### src/rtl/tdm_demux8_if.sv
// tdm_demux8_if: serial link side and parallel channel side of the TDM receiver.
//   master : link source / channel consumer (drives din, din_valid, frame_sync)
//   slave  : tdm_demux8 (drives ch, ch_valid, slot, locked, sync_err)
//   din        serial data bit for the current slot
//   din_valid  din and frame_sync qualify a beat only when 1
//   frame_sync with din_valid: this beat is slot 0
//   ch         last complete frame; ch[k] = bit received in slot k
//   ch_valid   one-cycle pulse, ch holds a new frame
//   slot       slot index the next accepted beat will occupy
//   locked     1 while frame-aligned
//   sync_err   one-cycle pulse, frame_sync arrived at a nonzero slot
interface tdm_demux8_if #(
    parameter int unsigned NCH = 8,
    parameter int unsigned SW  = 3
);
    logic           din;
    logic           din_valid;
    logic           frame_sync;
    logic [NCH-1:0] ch;
    logic           ch_valid;
    logic [SW-1:0]  slot;
    logic           locked;
    logic           sync_err;

    modport master (
        output din, din_valid, frame_sync,
        input  ch, ch_valid, slot, locked, sync_err
    );

    modport slave (
        input  din, din_valid, frame_sync,
        output ch, ch_valid, slot, locked, sync_err
    );
endinterface

### src/rtl/tdm_demux8.sv
// tdm_demux8: receive end of the 8:1 bit-level time-division link.
// Each accepted beat (din_valid=1) steers din into the slot given by an internal
// counter; when the last slot of a frame arrives the whole frame is published on
// ch with a one-cycle ch_valid pulse. frame_sync aligns the counter to slot 0.
//   clk   rising-edge clock
//   rst   synchronous, active-high reset
//   bus   tdm_demux8_if.slave (serial input, parallel channel output, status)
module tdm_demux8 #(
    parameter int unsigned NCH = 8,
    parameter int unsigned SW  = 3
) (
    input  logic         clk,
    input  logic         rst,
    tdm_demux8_if.slave  bus
);

    typedef enum logic [0:0] {StHunt, StRun} state_e;

    state_e         state_q, state_d;
    logic [SW-1:0]  slot_q, slot_d;
    logic [NCH-1:0] buf_q, buf_d;
    logic [NCH-1:0] ch_q, ch_d;
    logic           ch_valid_q, ch_valid_d;
    logic           sync_err_q, sync_err_d;

    localparam logic [SW-1:0] LastSlot = SW'(NCH - 1);
    localparam logic [SW-1:0] SlotOne  = SW'(1);

    always_comb begin
        state_d    = state_q;
        slot_d     = slot_q;
        buf_d      = buf_q;
        ch_d       = ch_q;
        ch_valid_d = 1'b0;
        sync_err_d = 1'b0;

        if (bus.din_valid) begin
            unique case (state_q)
                StHunt: begin
                    // Unsynced beats are discarded until the first frame_sync.
                    if (bus.frame_sync) begin
                        buf_d[0] = bus.din;
                        slot_d   = SlotOne;
                        state_d  = StRun;
                    end
                end
                StRun: begin
                    if (bus.frame_sync && (slot_q != '0)) begin
                        // Misaligned sync: drop the partial frame, restart at slot 0.
                        sync_err_d = 1'b1;
                        buf_d[0]   = bus.din;
                        slot_d     = SlotOne;
                    end else begin
                        buf_d[slot_q] = bus.din;
                        slot_d        = slot_q + SlotOne;  // wraps NCH-1 -> 0
                        if (slot_q == LastSlot) begin
                            ch_d       = buf_d;
                            ch_valid_d = 1'b1;
                        end
                    end
                end
                default: state_d = StHunt;
            endcase
        end
    end

    always_ff @(posedge clk) begin
        if (rst) begin
            state_q    <= StHunt;
            slot_q     <= '0;
            buf_q      <= '0;
            ch_q       <= '0;
            ch_valid_q <= 1'b0;
            sync_err_q <= 1'b0;
        end else begin
            state_q    <= state_d;
            slot_q     <= slot_d;
            buf_q      <= buf_d;
            ch_q       <= ch_d;
            ch_valid_q <= ch_valid_d;
            sync_err_q <= sync_err_d;
        end
    end

    assign bus.ch       = ch_q;
    assign bus.ch_valid = ch_valid_q;
    assign bus.slot     = slot_q;
    assign bus.locked   = (state_q == StRun);
    assign bus.sync_err = sync_err_q;

endmodule

### src/flat_wrapper.sv
// flat-port wrapper written by rule: the top's interface ports become plain ports
module tdm_demux8_flat 
#(
    parameter int unsigned NCH = 8,
    parameter int unsigned SW  = 3
)
  (clk, rst, bus_din, bus_din_valid, bus_frame_sync, bus_ch, bus_ch_valid, bus_slot, bus_locked, bus_sync_err);
  tdm_demux8_if #(.NCH(NCH), .SW(SW)) bus_i ();
  input  logic clk;
  input  logic rst;
  input wire logic [$bits(bus_i.din)-1:0] bus_din;
  input wire logic [$bits(bus_i.din_valid)-1:0] bus_din_valid;
  input wire logic [$bits(bus_i.frame_sync)-1:0] bus_frame_sync;
  output wire logic [$bits(bus_i.ch)-1:0] bus_ch;
  output wire logic [$bits(bus_i.ch_valid)-1:0] bus_ch_valid;
  output wire logic [$bits(bus_i.slot)-1:0] bus_slot;
  output wire logic [$bits(bus_i.locked)-1:0] bus_locked;
  output wire logic [$bits(bus_i.sync_err)-1:0] bus_sync_err;
  assign bus_i.din = bus_din;
  assign bus_i.din_valid = bus_din_valid;
  assign bus_i.frame_sync = bus_frame_sync;
  assign bus_ch = bus_i.ch;
  assign bus_ch_valid = bus_i.ch_valid;
  assign bus_slot = bus_i.slot;
  assign bus_locked = bus_i.locked;
  assign bus_sync_err = bus_i.sync_err;
  tdm_demux8 #(.NCH(NCH), .SW(SW)) u_core (.clk(clk), .rst(rst), .bus(bus_i));
endmodule
### config.mk
export PLATFORM = ihp-sg13g2
export DESIGN_NAME = tdm_demux8_flat
export DESIGN_NICKNAME = d
export VERILOG_FILES = /design/src/rtl/tdm_demux8_if.sv /design/src/rtl/tdm_demux8.sv /design/src/flat_wrapper.sv
export SDC_FILE = /design/constraint.sdc
export NUM_CORES = 1
export LEC_CHECK = 0
export BUFFER_PORTS_ARGS = -buffer_cell sg13g2_buf_2
export CAP_MARGIN = 20
export CORE_AREA = 20 20 83 86
export DETAILED_ROUTE_END_ITERATION = 10
export DIE_AREA = 0 0 103 106
export GPL_ROUTABILITY_DRIVEN = 0
export PLACE_DENSITY = 0.76
export REMOVE_ABC_BUFFERS = 1
export SYNTH_ARGS = -nofsm -noshare
export SYNTH_HDL_FRONTEND = slang
export SYNTH_SLANG_ARGS = --single-unit
### constraint.sdc
create_clock -name clk -period 2.15 [get_ports clk]
set_input_delay 0.1075 -clock clk [delete_from_list [all_inputs] [get_ports clk]]
set_output_delay 0.1075 -clock clk [all_outputs]
set_load 0.01 [all_outputs]
Word level (Yosys, flattened, before mapping)
Index checks and enable logic that the tools add are counted.
Widths: inputs -> output; s select.
{"block": "totals", "reg_bits": 22, "in_bits": 5, "out_inout_bits": 14, "word_cells": 36}
{"block": "classes", "add_sub_neg": 1, "n_lt_le_gt_ge": 2, "n_eq_ne": 2, "mux": 13, "bitwise_logic": 3, "reduce_logical": 8}
{"op": "$bwmux 8", "n": 1}
{"op": "$mux 1", "n": 7}
{"op": "$mux 3", "n": 2}
{"op": "$pmux 3 s2", "n": 1}
{"op": "$lt 3x4->1 const B", "n": 1}
{"op": "$reduce_and 4->1", "n": 1}
{"op": "$reduce_or 4->1", "n": 1}
{"op": "$add 3x1->3 const B", "n": 1}
{"op": "$demux 1 s3", "n": 1}
{"op": "$eq 3x3->1 const B", "n": 1}
{"op": "$ge 3x1->1 const B", "n": 1}
{"op": "$not 1->1", "n": 3}
{"op": "$reduce_and 3->1", "n": 1}
{"op": "$reduce_bool 3->1", "n": 1}
{"op": "$reduce_or 3->1", "n": 1}
{"op": "$logic_and 1x1->1", "n": 2}
{"op": "$ne 2x2->1 const B", "n": 1}
{"op": "$pmux 1 s2", "n": 1}
{"op": "$reduce_and 2->1", "n": 1}

Depth between registers and ports, before layout
Gate-level depths: netlist of the first run.
{"block": "depth", "word_depth": 7, "depth_mapped": 5, "depth_no_buf": 4}

Worst setup path after synthesis of the first run
No wires, ideal clock.
{"block": "synth_timing", "path_kind": "register to register", "startpoint": "register u_core.state_q, in the netlist u_core.bus.locked", "endpoint": "register u_core.ch_q[1], in the netlist u_core.bus.ch[1]", "setup_ps": 125, "t_arrival_ps": 879, "t_required_ps": 2025, "path_slack_ps": 1146, "path_stages_with_launch": 6, "path_buffers": 1, "synth_period_minus_slack_ps": 1004, "path_cell_list": "dfrbpq_1 nand3b_1 nor3_2 buf_8 nand2b_1 a21oi_1"}
{"block": "synth_via", "elab_chain_len": 1}
{"item": "start, declared", "line_no": "tdm_demux8.sv:19", "source": "state_e state_q, state_d;"}
{"item": "start signal, assigned", "line_no": "tdm_demux8.sv:69", "source": "state_q <= StHunt;"}
{"item": "start signal, assigned", "line_no": "tdm_demux8.sv:76", "source": "state_q <= state_d;"}
{"item": "$reduce_and 4->1 (no line)"}
{"item": "end signal, assigned", "line_no": "tdm_demux8.sv:79", "source": "ch_q <= ch_d;"}
{"item": "end, declared", "line_no": "tdm_demux8.sv:22", "source": "logic [NCH-1:0] ch_q, ch_d;"}
Every way passes these cells.
A chain may end at the register's enable or synchronous reset.

Worst setup path after layout of the first run
Ends and elaborated chain as after synthesis.

==> results of run 1 <==
[power by group through the flow]
stage | logic (mW) | registers (mW) | clock network (mW)
detailed placement | 0.0288 | 0.541 | 0
floorplan | 0.0145 | 0.542 | 0
CTS | 0.0289 | 0.530 | 0.141
finish | 0.0294 | 0.531 | 0.132
global placement | 0.0285 | 0.540 | 0
global route | 0.0329 | 0.530 | 0.154
[per-stage QoR]
step / cell area (um2) / total power [mW] / std cells
2_1_floorplan: 1920 / 0.556 / 119
3_3_place_gp: 2120 / 0.569 / 142
3_5_place_dp: 2120 / 0.569 / 142
4_1_cts: 2180 / 0.700 / 150
5_1_grt: 2180 / 0.716 / 150
6_report: 2180 / 0.693 / 150
[cell type report]
type | count | area [um2]
clock buffer | 5 | 45.4
clock inverter | 3 | 16.3
fill | 225 | 1600
inverter | 4 | 21.8
multi-input combinational | 73 | 713
sequential | 21 | 1030
tie | 21 | 152
timing repair buffer | 23 | 200
[worst paths after layout]
path | cells after the start | start | slack [ns] | endpoint
worst max-delay path | 5 | u_core.bus.locked | 0.98 | u_core.bus.ch[1]
worst min register to register | 2 | u_core.buf_q[3] | 0.30 | u_core.bus.ch[3]
worst max register to register | 5 | u_core.bus.locked | 0.98 | u_core.bus.ch[1]
worst min-delay path | 2 | rst | 0.09 | u_core.bus.ch[0]
[metal layers]
layer	vias to the layer above	GRT usage	part of all wire
Metal1	429	-	-
Metal2	327	0.102	0.53
Metal5	-	0	0
Metal4	0	0	0.017
Metal3	8	0.0573	0.45
[layout by cell type, fill, tap and decap left out]
cell	synthesis	layout
sg13g2_a21o_1	1	1
sg13g2_a21oi_1	13	13
sg13g2_and2_1	1	1
sg13g2_and4_1	1	1
sg13g2_buf_1	2	5
sg13g2_buf_2	0	23
sg13g2_dfrbpq_1	21	21
sg13g2_inv_1	4	7
sg13g2_mux2_1	5	5
sg13g2_nand2_1	11	11
sg13g2_nand2_2	1	1
sg13g2_nand2b_1	11	11
sg13g2_nand3_1	1	1
sg13g2_nand3b_1	2	2
sg13g2_nor2_1	5	5
sg13g2_nor2b_1	9	9
sg13g2_nor3_1	4	4
sg13g2_nor3_2	1	1
sg13g2_nor4_1	1	1
sg13g2_o21ai_1	4	4
sg13g2_or2_2	1	1
sg13g2_or3_2	1	1
sg13g2_tiehi	1	21
[flip-flops by register name, indices dropped and copies added, names as in the netlist]
signal and count:
u_core.bus.ch 8, u_core.buf_q 7, u_core.bus.slot 3, u_core.bus.ch_valid 1, u_core.bus.locked 1, u_core.bus.sync_err 1
[critical path: stages, from the launching register on]
cell             delay (ns)
sg13g2_dfrbpq_1        0.26
sg13g2_nand3b_1        0.22
sg13g2_nor3_2          0.22
sg13g2_buf_1           0.18
sg13g2_nand2_1         0.08
sg13g2_a21oi_1         0.08
[kinds of logic (layout without fill, tap and decap cells)]
group,after synthesis,after routing,share of synthesized area
DFF,21,21,0.569
and+or+nand+nor,50,50,0.252
other,1,21,0.00401
buffers and inverters,7,35,0.0331
muxes,5,5,0.0502
AOI/OAI and AO/OA,18,18,0.0923
==> parameters.txt, run 1 <==
Parameter                              Value

Finish
  Antenna Diode Count    0
  Final design utilization    0.577
  Layout net count    between 150 and 200
  Layout cell share with drive strength beyond 1    0.180
  Layout overhead on the synthesized area    20.4%

Route
  Total Routed Length    about 2700 um
  Mean routed wirelength per cell    around 18 um
  Total via count after detailed routing    approximately 760
  First-iteration detailed-routing DRC count    55
  Metal3 WL post-DR    around 1200 um
  Routed length on Metal4    between 40 and 50 um
  Remaining antenna violation count after routing    0
  Mean number of vias per cell    between 5 and 6
  Routed length on Metal2    1460 um
  DRC    0
  Total iterations of the first detailed-routing run    4

Placed design
  Half-perimeter wire length of the detailed placement result    between 2000 and 2500 um
  Buffers on Ports    18
  Post-Place Setup Slack    1.00 ns

Power
  Register share of total power    0.767
  Power spent charging and discharging nets    0.102 mW
  Power density cells    318 nW/um2
  Static leakage    ~100 nW
  Switch share    0.148
  Clock share of power    0.191
  Internal cell power    just under 0.6 mW
  Relative contribution of combinational cells to total power    0.042
  Worst IR Drop VDD    approximately 1.8 mV

Yosys
  Instance count of the mapped netlist    between 100 and 150
  Combined area of all synthesized cells    1810 um2
  Cell types with the largest area share after synthesis    sg13g2_dfrbpq_1 (57%), sg13g2_a21oi_1 (6.5%), sg13g2_nand2b_1 (5.5%)
  Warning count from the yosys run    1
  Top cell type's share of synthesized area    0.569
  Top_reg_cell synth    sg13g2_dfrbpq_1
  Seq/Total Area, Yosys    0.569
  Library cell with the highest instance count after synthesis    sg13g2_dfrbpq_1
  Syn avg cell area    17.7 um2
  Most frequent cells after synthesis    sg13g2_dfrbpq_1 (21), sg13g2_a21oi_1 (13), sg13g2_nand2_1 (11), sg13g2_nand2b_1 (11), sg13g2_nor2b_1 (9)
  Unique masters post-synth    23
  FF+latch count, synth    21
  Cell accounting for the most synthesized area    sg13g2_dfrbpq_1

CTS
  Post-CTS setup buffer count    0
  Count of cells resized by post-cts repair    0
  Cts hold-fix bufs    0
  TritonCTS clock tree    built
  Worst-skew pair later-pin latency    ~0.2 ns
  Bufs on Longest Clock Path    2
  Clock root buffer master    sg13g2_buf_2
  Clock-pin slew on the worst setup and hold paths    0.07 ns
  Clock sink count    21
  CTS Buf Count    5
  Number of H-tree levels    2

STA
  Worst hold slack after final layout    approximately 0.086 ns
  Crit share post-route    0.544
  Post-route setup TNS    0 ns
  Final Critical Period    1.17 ns
  Clock skew    0.00604 ns
  Final Max Tran Viols    0
  Worst setup slack after layout    just under 1 ns
  Slew at the pin with the worst max-slew slack    between 0.2 and 0.25 ns
  Final Hold Violating Endpoints    0
  Unrepaired setup endpoints after global routing    false
  Highest Clock Rate    approximately 860 MHz
  Worst slew margin relative to its limit    0.915
  Number of max-fanout violations in the final report    0
  Finish-stage setup viols    0

Global route
  First-pass GRT wire length    around 4400 um
  Total congestion overflow    0
  Vias in the first global route    774
  Antenna violations before repair    0
  Maximum number of pins on one net before global-route repair    9
  Global-route usage over all layers    0.0381

Worst setup path
  Worst Setup Path Type    flop to flop
  Worst path required time    ~2.2 ns
  Startpoint class of the critical path    flop
  Worst EP arrival    1.23 ns
  CP Capture Type    flop
  CP Max Fanout    7

Floorplanning
  Die area    between 10000 and 15000 um2
  Tap cell count    0
  Initial core utilization    0.479
  Row count    16
  Die width    103 um
  Number of ports placed on the die boundary    19
  Chip height    106 um
  Area of the placeable core    3770 um2

Status
  Result of the run    finished clean

Hold path
  Worst min-delay path category    input pin to flop

Flow run
  Number of max-cap violations    0
(Power assumes the default switching activity.)
==> run 2: changes to the inputs <==
--- a/config.mk
+++ b/config.mk
@@ -11,7 +11,7 @@
 export DETAILED_ROUTE_END_ITERATION = 10
 export DIE_AREA = 0 0 103 106
 export GPL_ROUTABILITY_DRIVEN = 0
-export PLACE_DENSITY = 0.76
+export PLACE_DENSITY = 0.78
 export REMOVE_ABC_BUFFERS = 1
 export SYNTH_ARGS = -nofsm -noshare
 export SYNTH_HDL_FRONTEND = slang
==> constraint.sdc (replaced) <==
create_clock -name clk -period 1 [get_ports clk]
set_input_delay 0.05 -clock clk [delete_from_list [all_inputs] [get_ports clk]]
set_output_delay 0.05 -clock clk [all_outputs]
set_load 0.01 [all_outputs]
==> run 2 against run 1 <==
Net effect:
- utilization is 1.6 points higher
- non-clock buffer count grew 8
- clock power increased by 120%
- critical endpoint is now u_core.buf_q[3]
- worst setup slack got worse by 0.89 ns
- largest power group unchanged
- clock skew fell by 0.0013 ns
- critical path depth down 1
- maximum frequency is 28% higher
- register-to-register slack lost 0.89 ns
- global-route usage increased by 0.11 points
==> parameters.txt, run 2 (synthesis gave the netlist of run 1 again) <==
Parameter                              Value

CTS
  TritonCTS clock tree    built
  Worst-skew pair later-pin latency    ~0.2 ns
  Number of H-tree levels    2
  CTS Buf Count    5
  Clock root buffer master    sg13g2_buf_2
  Clock sink count    21
  Clock-pin slew on the worst setup and hold paths    around 0.06 ns
  Bufs on Longest Clock Path    2

Worst setup path
  Worst EP arrival    0.99 ns
  Cell-by-cell listing of the critical path    nand3b_1, buf_1, or3_2, mux2_1
  Startpoint class of the critical path    flop
  CP Capture Type    flop
  Critical path's slowest cell    sg13g2_dfrbpq_1
  CP Max Fanout    4
  Maximum single-stage delay on the critical path    0.19 ns
  Worst Setup Path Type    flop to flop
  Worst path required time    1.08 ns

Global route
  Vias in the first global route    around 790
  Global-route usage over all layers    0.0392
  Total congestion overflow    0
  Antenna violations before repair    0
  Maximum number of pins on one net before global-route repair    9
  First-pass GRT wire length    between 4000 and 5000 um

Finish
  Antenna Diode Count    0
  Flip-flop count of the largest register after layout    8
  Area of combinational cells with multiple inputs    713 um2
  Layout net count    approximately 160
  Commonest non-fill, non-tap cell in the layout    sg13g2_buf_2
  Storage cell area    1030 um2
  Final design utilization    0.593
  Post-Layout Cell Count    158
  Highest-count cells in the layout ignoring fill and taps    sg13g2_buf_2 (24), sg13g2_dfrbpq_1 (21), sg13g2_tiehi (21)
  Layout cell share with drive strength beyond 1    0.177
  Fillcell total    roughly 230
  Layout overhead on the synthesized area    23.7%

STA
  Unrepaired setup endpoints after global routing    false
  Highest Clock Rate    approximately 1100 MHz
  Crit share post-route    0.911
  Slew at the pin with the worst max-slew slack    around 0.22 ns
  Clock skew    approximately 0.0047 ns
  Final Hold Violating Endpoints    0
  Finish-stage setup viols    0
  Number of max-fanout violations in the final report    0
  Final Critical Period    roughly 0.9 ns
  Final Max Tran Viols    0
  Worst slew margin relative to its limit    0.911
  Worst hold slack after final layout    ~0.034 ns

Placed design
  Cells after DPL    roughly 150
  Half-perimeter wire length of the detailed placement result    2240 um
  Buffers on Ports    18

Route
  Mean number of vias per cell    around 4.8
  Mean routed wirelength per cell    18.0 um
  Total Routed Length    2840 um
  Remaining antenna violation count after routing    0
  First-iteration detailed-routing DRC count    33
  Total via count after detailed routing    about 760
  DRC    0
  Total iterations of the first detailed-routing run    3

Floorplanning
  Die area    10900 um2
  Initial core utilization    0.479
  Area of the placeable core    roughly 3800 um2
  Chip height    approximately 110 um
  Row count    16
  Tap cell count    0
  Die width    between 100 and 150 um
  Number of ports placed on the die boundary    19

Power
  Static leakage    between 100 and 150 nW
  Power density cells    roughly 670 nW/um2
  Worst IR Drop VDD    slightly below 6 mV

Hold path
  Worst min-delay path category    input pin to flop

Flow run
  Number of max-cap violations    0

Status
  Result of the run    finished clean
==> run 2: cell types whose count changed in the layout (fill, tap and decap cells not counted), sizes merged <==
cell	before	now
buf	28	36
==> run 2: worst max-delay path: cells and delay by family (launching register included) <==
kind                   cells  cell delay (ns)
flip-flops                 1             0.19
buffers and inverters      1             0.12
AND/OR/NAND/NOR            2             0.35
multiplexers               1             0.13
==> run 2: per-layer routing <==
layer / vias to the layer above / global-route usage / wire, um
Metal2: 306 / 0.107 / 1590
Metal3: 10 / 0.0576 / 1210
Metal4: 0 / 0 / 35
Metal5: - / 0 / 0
Metal1: 446 / - / -
==> run 2: what timing repair did <==
item,CTS,global route
setup buffers,2,0
gates resized for setup,0,1
setup endpoints to repair,2,4
pin swaps,0,0
hold buffers,0,0
cloned,0,0
==> run 2: report_power, final <==
| part | switching, mW | internal, mW |
|---|---|---|
| logic | 0.0424 | 0.0259 |
| clock network | 0.176 | 0.109 |
| registers | 0.00412 | 1.14 |
==> run 2: final timing paths <==
check	from	end	slack [ns]	cells past startpoint
worst min-delay path	bus_din	u_core.bus.ch[7]	0.03	3
worst min register to register	u_core.buf_q[5]	u_core.bus.ch[5]	0.29	2
worst max register to register	u_core.bus.locked	u_core.buf_q[3]	0.09	4
worst max-delay path	u_core.bus.locked	u_core.buf_q[3]	0.09	4
==> run 2: final cells by class <==
| cell class | count | share of cell area |
|---|---|---|
| Timing Repair Buffer | 31 | 0.116 |
| Multi-Input combinational cell | 73 | 0.319 |
| Inverter | 4 | 0.00973 |
| Sequential cell | 21 | 0.460 |
| Clock buffer | 5 | 0.0203 |
| Tie cell | 21 | 0.0681 |
| Clock inverter | 3 | 0.00730 |
==> run 2: through the flow <==
stage                     power [mW]  TNS, ns  setup slack (ns)  area, um2
after floorplan                 1.20   -0.465           -0.0558       1920
after global placement          1.23        0            0.0940       2160
after detailed placement        1.23        0            0.0137       2160
after CTS                       1.51        0            0.0471       2240
after global routing            1.55        0           0.00950       2240
final                           1.49        0            0.0895       2240
==> run 3: changes to the inputs <==
--- a/config.mk
+++ b/config.mk
@@ -7,11 +7,13 @@
 export LEC_CHECK = 0
 export BUFFER_PORTS_ARGS = -buffer_cell sg13g2_buf_2
 export CAP_MARGIN = 20
-export CORE_AREA = 20 20 83 86
+export CELL_PAD_IN_SITES_DETAIL_PLACEMENT = 1
+export CELL_PAD_IN_SITES_GLOBAL_PLACEMENT = 1
+export CORE_MARGIN = 20
+export CORE_UTILIZATION = 39
 export DETAILED_ROUTE_END_ITERATION = 10
-export DIE_AREA = 0 0 103 106
 export GPL_ROUTABILITY_DRIVEN = 0
-export PLACE_DENSITY = 0.78
+export PLACE_DENSITY = 0.81
 export REMOVE_ABC_BUFFERS = 1
 export SYNTH_ARGS = -nofsm -noshare
 export SYNTH_HDL_FRONTEND = slang
==> run 3 against run 2 <==
Net effect:
- critical path depth rose by 1
- worst setup slack worse by 0.029 ns
- register-to-register slack worse by 0.03 ns
- sequential cell count unchanged
- routed wire length up 17%
- maximum frequency decreased by 3.1%
- via count increased by 6.4%
==> parameters.txt, run 3 (synthesis gave the netlist of run 1 again) <==
Parameter                              Value

CTS
  CTS Buf Count    5
  Clock sink count    21
  Clock root buffer master    sg13g2_buf_2
  Worst-skew pair later-pin latency    ~0.20 ns
  Bufs on Longest Clock Path    2
  TritonCTS clock tree    built
  Clock-pin slew on the worst setup and hold paths    approximately 0.06 ns
  Number of H-tree levels    2

Global route
  Vias in the first global route    850
  Total congestion overflow    0
  Maximum number of pins on one net before global-route repair    9
  Antenna violations before repair    0
  First-pass GRT wire length    5250 um
  Global-route usage over all layers    0.0411

Worst setup path
  Worst EP arrival    1.01 ns
  CP Capture Type    flop
  Startpoint class of the critical path    flop
  Worst Setup Path Type    flop to flop
  CP Max Fanout    8
  Critical path's slowest cell    sg13g2_dfrbpq_1
  Worst path required time    roughly 1.1 ns
  Cell-by-cell listing of the critical path    nand3b_1, nor3_2, buf_2, nand2_1, a21oi_1
  Maximum single-stage delay on the critical path    between 0.15 and 0.2 ns

Route
  Total Routed Length    approximately 3300 um
  DRC    0
  Total iterations of the first detailed-routing run    4
  First-iteration detailed-routing DRC count    72
  Mean routed wirelength per cell    about 21 um
  Remaining antenna violation count after routing    0
  Total via count after detailed routing    ~800
  Mean number of vias per cell    just over 5

STA
  Highest Clock Rate    around 1100 MHz
  Worst slew margin relative to its limit    0.911
  Crit share post-route    0.940
  Finish-stage setup viols    0
  Worst setup slack after layout    roughly 0.060 ns
  Final Hold Violating Endpoints    0
  Final Critical Period    approximately 0.94 ns
  Worst hold slack after final layout    0.0220 ns
  Slew at the pin with the worst max-slew slack    0.223 ns
  Final Max Tran Viols    0
  Number of max-fanout violations in the final report    0
  Clock skew    around 0.0044 ns
  Unrepaired setup endpoints after global routing    true

Finish
  Layout overhead on the synthesized area    25.1%
  Layout cell share with drive strength beyond 1    0.194
  Area of all placed cells without fillers    2260 um2
  Flip-flop count of the largest register after layout    8
  Antenna Diode Count    0
  Commonest non-fill, non-tap cell in the layout    sg13g2_buf_2
  Layout net count    between 150 and 200
  Highest-count cells in the layout ignoring fill and taps    sg13g2_buf_2 (26), sg13g2_dfrbpq_1 (21), sg13g2_tiehi (21)
  Post-Layout Cell Count    between 150 and 200
  Final design utilization    0.520

Power
  Power density cells    665 nW/um2
  Worst IR Drop VDD    3.68 mV
  Static leakage    between 100 and 150 nW

Floorplanning
  Row count    17
  Die area    about 12000 um2
  Area of the placeable core    4350 um2
  Chip height    108 um
  Number of ports placed on the die boundary    19
  Tap cell count    0
  Initial core utilization    0.416
  Die width    about 110 um

Hold path
  Worst min-delay path category    input pin to flop

Flow run
  Number of max-cap violations    0

Status
  Result of the run    finished clean

Placed design
  DP Area    around 2200 um2
  Buffers on Ports    18
  Cells after DPL    150
  Half-perimeter wire length of the detailed placement result    between 2000 and 3000 um
  Post-Place Setup Slack    approximately 0.029 ns
-- run 3: path summary, 6_finish.rpt --
check	from	end	slack, ns	cells past startpoint
min reg2reg	u_core.buf_q[2]	u_core.bus.ch[2]	0.30	2
min	rst	u_core.bus.ch[3]	0.02	2
max reg2reg	u_core.bus.locked	u_core.bus.ch[1]	0.06	5
max	u_core.bus.locked	u_core.bus.ch[1]	0.06	5
-- run 3: area by class of cell --
| type | instances | area [um2] |
|---|---|---|
| fillers | 316 | 2090 |
| flip-flops and latches | 21 | 1030 |
| clock inverters | 3 | 16.3 |
| multi-input cells | 73 | 720 |
| tie cells | 21 | 152 |
| inverters | 4 | 21.8 |
| clock buffers | 5 | 45.4 |
| repair buffers | 33 | 278 |
-- run 3: per-layer routing --
| metal | vias to the layer above | global-route usage | wire (um) |
|---|---|---|---|
| Metal1 | 450 | - | - |
| Metal2 | 349 | 0.112 | 2030 |
| Metal3 | 12 | 0.0597 | 1240 |
| Metal4 | 0 | 0 | 61 |
| Metal5 | - | 0 | 0 |
-- run 3: power by group --
part,internal (mW),switching (mW)
Clock,0.109,0.184
Combinational,0.0265,0.0458
Sequential,1.14,0.00306
Total,1.27,0.233
-- run 3: through the flow --
| stage | setup TNS, ns | power, mW |
|---|---|---|
| 3_3_place_gp | 0 | 1.23 |
| 5_1_grt | -0.0671 | 1.56 |
| 3_5_place_dp | 0 | 1.23 |
| 6_report | 0 | 1.51 |
| 2_1_floorplan | -0.465 | 1.20 |
| 4_1_cts | 0 | 1.51 |
-- run 3: worst max-delay path, delay by kind of cell (launching register included) --
family          cells  cell delay (ns)
compound gates      1             0.08
buf+inv             1             0.14
flops               1             0.19
simple gates        3             0.39
-- run 3: what timing repair did --
item                       CTS  global route
setup endpoints to repair    0             7
gates resized for setup      0             2
hold buffers                 0             0
setup buffers                0             2
